## config.mk

```make
export PLATFORM = asap7
export DESIGN_NAME = deepfifo_packer
export DESIGN_NICKNAME = d
export VERILOG_FILES = /design/src/rtl/deepfifo_pkg.sv /design/src/rtl/deepfifo_packer.sv
export SDC_FILE = /design/constraint.sdc
export NUM_CORES = 1
export LEC_CHECK = 0
export BUFFER_PORTS_ARGS = -buffer_cell BUFx2_ASAP7_75t_R
export CORE_ASPECT_RATIO = 0.9
export CORE_UTILIZATION = 56
export CORNER = WC
export CTS_BUF_LIST = BUFx16f_ASAP7_75t_R
export DETAILED_ROUTE_END_ITERATION = 8
export GPL_ROUTABILITY_DRIVEN = 0
export PLACE_DENSITY = 0.85
export SYNTH_ARGS = -nofsm -noshare
export SYNTH_HDL_FRONTEND = slang
export SYNTH_SLANG_ARGS = --single-unit
```

## constraint.sdc

```tcl
# times in ps, capacitances in fF
create_clock -name clk -period 595 [get_ports clk]
set_clock_uncertainty 10 [all_clocks]
set_input_delay 89.25 -clock clk [delete_from_list [all_inputs] [get_ports clk]]
set_output_delay 89.25 -clock clk [all_outputs]
set_load 0.5 [all_outputs]
```

## src/rtl/deepfifo_pkg.sv

```systemverilog
// Shared types and constants for the deep FIFO frame packer.
package deepfifo_pkg;

  localparam int WORD_W   = 32;
  localparam int SAMPLE_W = 16;

  localparam logic [7:0] HEADER_MAGIC  = 8'hA5;
  localparam logic [7:0] TRAILER_MAGIC = 8'h5A;

  typedef enum logic [1:0] {
    ST_IDLE    = 2'd0,
    ST_PAYLOAD = 2'd1,
    ST_DROP    = 2'd2,
    ST_TRAILER = 2'd3
  } state_e;

endpackage

```

## src/rtl/deepfifo_packer.sv

```systemverilog
// Packs 16-bit samples two per 32-bit word into framed writes with per-frame admission.
// Optional trailer word enabled by defining DEEPFIFO_PACKER_TRAILER_EN.
module deepfifo_packer
  import deepfifo_pkg::*;
#(
  parameter int log2_fifo_words    = 9,
  parameter int log2_frame_samples = 7,
  parameter int space_margin       = 8
) (
  input  logic                       clk,
  input  logic                       resetn,
  input  logic                       frame_start,
  input  logic                       sample_valid,
  input  logic [SAMPLE_W-1:0]        sample_data,
  output logic                       fifo_pre_wr_en,
  output logic [WORD_W-1:0]          fifo_pre_din,
  input  logic                       fifo_pre_full,
  input  logic [log2_fifo_words:0]   fifo_pre_wr_count,
  output logic [15:0]                frame_count,
  output logic [15:0]                drop_count,
  output logic                       overflow,
  output logic                       busy
);

`ifdef DEEPFIFO_PACKER_TRAILER_EN
  localparam int TRAILER_WORDS = 1;
`else
  localparam int TRAILER_WORDS = 0;
`endif
  localparam int FRAME_WORDS = (1 << (log2_frame_samples - 1)) + 1 + TRAILER_WORDS;
  localparam int FREE_W      = log2_fifo_words + 2;
  localparam int DEPTH_I     = 1 << log2_fifo_words;
  localparam logic [FREE_W-1:0] DEPTH      = FREE_W'(DEPTH_I);
  localparam logic [FREE_W-1:0] NEED_WORDS = FREE_W'(FRAME_WORDS + space_margin);
  localparam logic [log2_frame_samples-1:0] CNT_ONE  = log2_frame_samples'(1);
  localparam logic [log2_frame_samples-1:0] CNT_LAST = {log2_frame_samples{1'b1}};

  state_e                          state_q, state_d;
  logic [log2_frame_samples-1:0]   cnt_q, cnt_d;
  logic [SAMPLE_W-1:0]             low_q, low_d;
  logic [15:0]                     frame_count_q, frame_count_d;
  logic [15:0]                     drop_count_q, drop_count_d;
  logic                            overflow_q, overflow_d;
  logic                            wr_en_q, wr_en_d;
  logic [WORD_W-1:0]               din_q, din_d;
  logic                            busy_q, busy_d;

  logic [FREE_W-1:0]               free_s;
  logic                            space_ok_s;

  assign free_s     = DEPTH - {1'b0, fifo_pre_wr_count};
  assign space_ok_s = (free_s >= NEED_WORDS) && !fifo_pre_full;

  // Next-state, packing and counter logic.
  always_comb begin
    state_d       = state_q;
    cnt_d         = cnt_q;
    low_d         = low_q;
    frame_count_d = frame_count_q;
    drop_count_d  = drop_count_q;
    wr_en_d       = 1'b0;
    din_d         = din_q;
    // The FIFO sees the registered strobe, so full is judged against it.
    overflow_d    = overflow_q | (wr_en_q & fifo_pre_full);

    case (state_q)
      ST_IDLE: begin
        if (frame_start && sample_valid) begin
          frame_count_d = frame_count_q + 16'd1;
          cnt_d         = CNT_ONE;
          low_d         = sample_data;
          if (space_ok_s) begin
            state_d = ST_PAYLOAD;
            wr_en_d = 1'b1;
            din_d   = {HEADER_MAGIC, 8'(log2_frame_samples), frame_count_q};
          end else begin
            state_d = ST_DROP;
            if (drop_count_q != 16'hFFFF) drop_count_d = drop_count_q + 16'd1;
            else                          drop_count_d = drop_count_q;
          end
        end else begin
          state_d = ST_IDLE;
        end
      end
      ST_PAYLOAD, ST_DROP: begin
        if (sample_valid) begin
          cnt_d = cnt_q + CNT_ONE;
          if (cnt_q[0]) begin
            wr_en_d = (state_q == ST_PAYLOAD);
            din_d   = (state_q == ST_PAYLOAD) ? {sample_data, low_q} : din_q;
          end else begin
            low_d = sample_data;
          end
          if (cnt_q == CNT_LAST) begin
`ifdef DEEPFIFO_PACKER_TRAILER_EN
            state_d = (state_q == ST_PAYLOAD) ? ST_TRAILER : ST_IDLE;
`else
            state_d = ST_IDLE;
`endif
          end else begin
            state_d = state_q;
          end
        end else begin
          state_d = state_q;
        end
      end
      ST_TRAILER: begin
`ifdef DEEPFIFO_PACKER_TRAILER_EN
        wr_en_d = 1'b1;
        din_d   = {TRAILER_MAGIC, 8'h00, drop_count_q};
`endif
        state_d = ST_IDLE;
      end
      default: state_d = ST_IDLE;
    endcase

    busy_d = (state_d != ST_IDLE);
  end

  // State and registered outputs.
  always_ff @(posedge clk or negedge resetn) begin
    if (!resetn) begin
      state_q       <= ST_IDLE;
      cnt_q         <= '0;
      low_q         <= 16'h0000;
      frame_count_q <= 16'h0000;
      drop_count_q  <= 16'h0000;
      overflow_q    <= 1'b0;
      wr_en_q       <= 1'b0;
      din_q         <= 32'h0000_0000;
      busy_q        <= 1'b0;
    end else begin
      state_q       <= state_d;
      cnt_q         <= cnt_d;
      low_q         <= low_d;
      frame_count_q <= frame_count_d;
      drop_count_q  <= drop_count_d;
      overflow_q    <= overflow_d;
      wr_en_q       <= wr_en_d;
      din_q         <= din_d;
      busy_q        <= busy_d;
    end
  end

  assign fifo_pre_wr_en = wr_en_q;
  assign fifo_pre_din   = din_q;
  assign frame_count    = frame_count_q;
  assign drop_count     = drop_count_q;
  assign overflow       = overflow_q;
  assign busy           = busy_q;

endmodule

```

# After elaboration in Yosys (flattened, before gate mapping)
# Index checks and enable logic that the tools add are counted.
# Widths: inputs -> output; s select.
[classes]
n_addsub = 4
n_lt_le_gt_ge = 1
n_eq_ne = 11
muxes = 23
bitwise_logic = 3
reduce_logical = 12
[op_table]
columns = ["cell", "n"]
rows = [
  ["$mux 32", 5],
  ["$pmux 32 s2", 1],
  ["$mux 16", 3],
  ["$add 16x1->16 const B", 2],
  ["$pmux 16 s2", 1],
  ["$ne 16x16->1 const B", 1],
  ["$mux 7", 2],
  ["$pmux 7 s2", 1],
  ["$ne 2x2->1 const B", 6],
  ["$ge 11x7->1 const B", 1],
  ["$sub 10x10->11 const A", 1],
  ["$mux 2", 4],
  ["$reduce_and 4->1", 2],
  ["$add 7x1->7 const B", 1],
  ["$eq 7x7->1 const B", 1],
  ["$pmux 2 s3", 1],
  ["$reduce_and 6->1", 1],
  ["$eq 2x2->1 const B", 2],
  ["$mux 1", 4],
  ["$reduce_bool 2->1", 2],
  ["$reduce_and 3->1", 1],
  ["$eq 2x1->1 const B", 1],
  ["$logic_and 1x1->1", 2],
  ["$logic_not 2->1", 1],
  ["other kinds (7)", 7],
]
[totals]
register_bits = 92
input_bits = 31
out_inout_bits = 67
wordCells = 63

# Longest topological paths before layout
[logic_depth]
ltp_word = 7
depth_mapped = 8
ltp_nobuf = 5

# Worst setup path after synthesis
# OpenSTA, ideal clock, no wires.
[synth_timing]
path_type = "reg2reg"
startpoint = "register drop_count_q[0], in the netlist drop_count[0]"
endpoint = "register drop_count_q[1], in the netlist drop_count[1]"
setup_ps = 34.2
arrival_ps = 449.9
required_time_ps = 550.8
path_slack_ps = 100.9
path_stages_with_launch = 8
n_path_buf = 2
synth_period_minus_slack_ps = 494.1
cell_sequence = "DFFASRHQNx1 -> OR5x1 -> OR4x1 -> BUFx3 -> NOR3x2 -> BUFx3 -> OR3x1 -> XNOR2x2"
[synth_between]
elab_chain_len = 2
word_cells_on_any_way = 3
cone_classes = "1 x add/sub; 1 x eq/ne; 1 x reduce/logical"
[synth_rtl]
columns = ["element", "line", "source"]
rows = [
  ["start, declared", "deepfifo_packer.sv:42", "logic [15:0] drop_count_q, drop_count_d;"],
  ["start signal, assigned", "deepfifo_packer.sv:137", "drop_count_q <= drop_count_d;"],
  ["branches (longest 2 deep; another with $add 16x1->16)", "-", ""],
]
# Several ways; the timed one is not identified.
# A chain may end at the register's enable or synchronous reset.

# Worst setup path in the final report
[layout_timing]
startpoint = "register drop_count_q[0], in the netlist drop_count[0]"
endpoint = "register drop_count_q[12], in the netlist drop_count[12]"
# Same word-level chain as after synthesis.

==> results.yml <==
outcome:
  status: "complete, no violations"
timing:
  finalHoldViolCount: 0
  setup_ws_ps: 69.4
  hold_ws_ps: 45.7
  fin_crit_sh: 0.883
  setup_viol: 0
  worstMarginPinSlew_ps: 226
  tns_ps: 0
  rsz0062_at_grt: "no"
  finalCriticalPeriod_ps: 526
  fmax_mhz: 1900
  slew_headroom: 0.293
  drv_slew: 0
clock_tree:
  clockBufferDepth: 2
  cts_resized: 0
  ctsHtreeMaxLevel: 3
  cts_buffers: 9
  cts_sinks: 92
  cts_hold_buf: 0
  tritoncts: "built"
  insertion_delay_ps: 66
  cts_setup_buffers: 0
  clk_pin_slew_worst_paths_ps: 18
  cts_root_buffer: "BUFx16f"
logic_synthesis:
  yosys.area_share.simple: 0.168
  synthCells: 450
  yosys_warnings: 1
  yosysSeqAreaShare: 0.516
  syn_avg_cell_area_sq_um: 0.150
  synth_comb_area_leader: "compound AO/OA/AOI/OAI gates"
  synth-seq-cells: 92
  synth-xor-area-share: 0.0646
  ys_async_sr_fraction: 1.00
  syn_area_sq_um: 67.5
  synthFlopType: "DFFASRHQNx1"
  synth_adder_area_share: 0
  synth_cell_type_count: 34
  synth_compound_gate_area_share: 0.172
worst_setup_path:
  path_buf_inv: 0
  r2r_end: "drop_count[12]"
  worstPathArrival_ps: 549
  worstRegToRegCells: 5
  crit_top_cell: "OR4x1"
  critPathKind: "reg -> reg"
  end_kind: "flop"
  crit_path_max_incr_delay_ps: 121
  r2r-start: "drop_count[0]"
  critPathMaxFanout: 13
  crit_path_start_kind: "flop"
  reg2reg_slack_ps: 69
  required_ps: 618
  slowest_stage: "DFFASRHQNx1"
  crit_family: "simple AND/OR/NAND/NOR gates"
  path_cells: "OR5x1 -> OR4x1 -> NOR3x2 -> OR4x1 -> XNOR2x2"
routing:
  ant_nets: 0
  avgViaCountPerCell: 6.67
  drt_iter0_drc: 136
  drc: 0
  wire_per_inst_um: 1.88
  drt-total-wl_mm: 1.35
  dr_total_vias: 4785
  drtPass1Iterations: 4
power_and_ir_drop:
  power_density_mw_per_mm2: 7840
  p_total_mw: 0.652
  leakagePower_nw: 828
  ir_drop_mv: 2.80
final_layout:
  drive_gt1_frac: 0.328
  area_growth_syn_to_layout_pct: 23.3
  layout_common_cells: "BUFx2 (104), DFFASRHQNx1 (92), TIEHIx1 (92), INVx1 (77), AO21x1 (55)"
  layout_commonest_cell: "BUFx2"
  nets: 667
  utilization: 0.705
  antenna_cells: 0
grt:
  grt_pass1_vias: 4445
  grtUsageTotal: 0.101
  grt_max_degree: 59
  grt_pass1_wl_mm: 2.16
  grt-ovfl-total: 0
worst_hold_path:
  min_path_cells: 2
  min_from: "fifo_pre_full"
  holdCritPathClass: "in -> reg"
  min_to: "overflow"
place:
  io_buffers: 97
  place_ws_ps: 71.9
  post-dp-hpwl_mm: 1.00
floorplan:
  core.rowCount: 38
  dieWidth_um: 13.6
  dieArea_sq_um: 169
  die_h_um: 12.4
  initial_core_util: 0.572
  core-area_sq_um: 118
  ios: 98
flow_run:
  drv_cap: 0
## registers in the layout (all words and copies together), names as in the netlist
register / count
drop_count: 16
fifo_pre_wr_en: 1
cnt_q: 7
low_q: 16
state_q: 2
frame_count: 16
fifo_pre_din: 32
overflow: 1
busy: 1
## worst register-to-register path, stage by stage (launching register included)
cell         delay, ps
DFFASRHQNx1        121
OR5x1              105
OR4x1              108
NOR3x2              62
OR4x1               49
XNOR2x2             37
## cell usage after synthesis, drive strengths merged, types with 3 or more instances
library cell   n  area, sq um
AND2          20         1.75
AND4           3        0.335
AO21          55         4.81
AOI21          3        0.350
BUF           23         1.85
DFFASRHQN     92         34.9
INV           78         3.43
NAND2          6        0.525
NOR2          21         1.84
OA21          10         1.02
OA211         10         1.17
OA22           7         1.02
OAI21         26         3.03
OR2            6        0.525
OR3           33         2.89
OR4           16         1.66
OR5            6        0.714
XNOR2         26         4.20
## final cells by class
cell class / count / area [sq um]
Timing Repair Buffer: 107 / 7.95
Clock buffer: 9 / 2.89
Tie cell: 92 / 4.02
Clock inverter: 7 / 0.525
Sequential cell: 92 / 34.9
Tap cell: 76 / 2.22
Fill cell: 575 / 34.8
Multi-Input combinational cell: 256 / 27.3
Inverter: 78 / 3.43
## metal layers
layer  wire (um)  track usage
M2           469        0.237
M3           648        0.194
M4           166       0.0307
M5            60       0.0369
M6             0            0
M7             0            0
## worst max-delay path by stage
| stage | from | to | slack [ps] | cells after the start |
|---|---|---|---|---|
| 6_report | drop_count[0] | drop_count[12] | 69 | 5 |
| 3_3_place_gp | sample_valid | frame_count[14] | 80 | 6 |
| 4_1_cts | drop_count[0] | drop_count[12] | 73 | 5 |
| 3_5_place_dp | sample_valid | frame_count[14] | 72 | 6 |
| 2_1_floorplan | drop_count[0] | drop_count[1] | 101 | 7 |
| 5_1_grt | drop_count[0] | drop_count[1] | 62 | 5 |
## power breakdown
group | switching, mW | internal (mW) | leakage, nW
registers | 0.0386 | 0.201 | 206
logic | 0.131 | 0.138 | 550
clock network | 0.0577 | 0.0848 | 71.4
## metrics by stage
step           area (sq um)  instances
3_5_place_dp           79.8        701
5_1_grt                83.2        717
6_report               83.2        717
2_1_floorplan          71.5        541
4_1_cts                83.2        717
3_3_place_gp           79.8        701
## logic make-up (layout without fill, tap and decap cells)
family | after synthesis | after routing
compound gates | 112 | 112
xor+xnor | 27 | 27
buf+inv | 101 | 201
flops | 92 | 92
other cells | 1 | 92
simple gates | 117 | 117
Power figures use the tool's default switching activity.
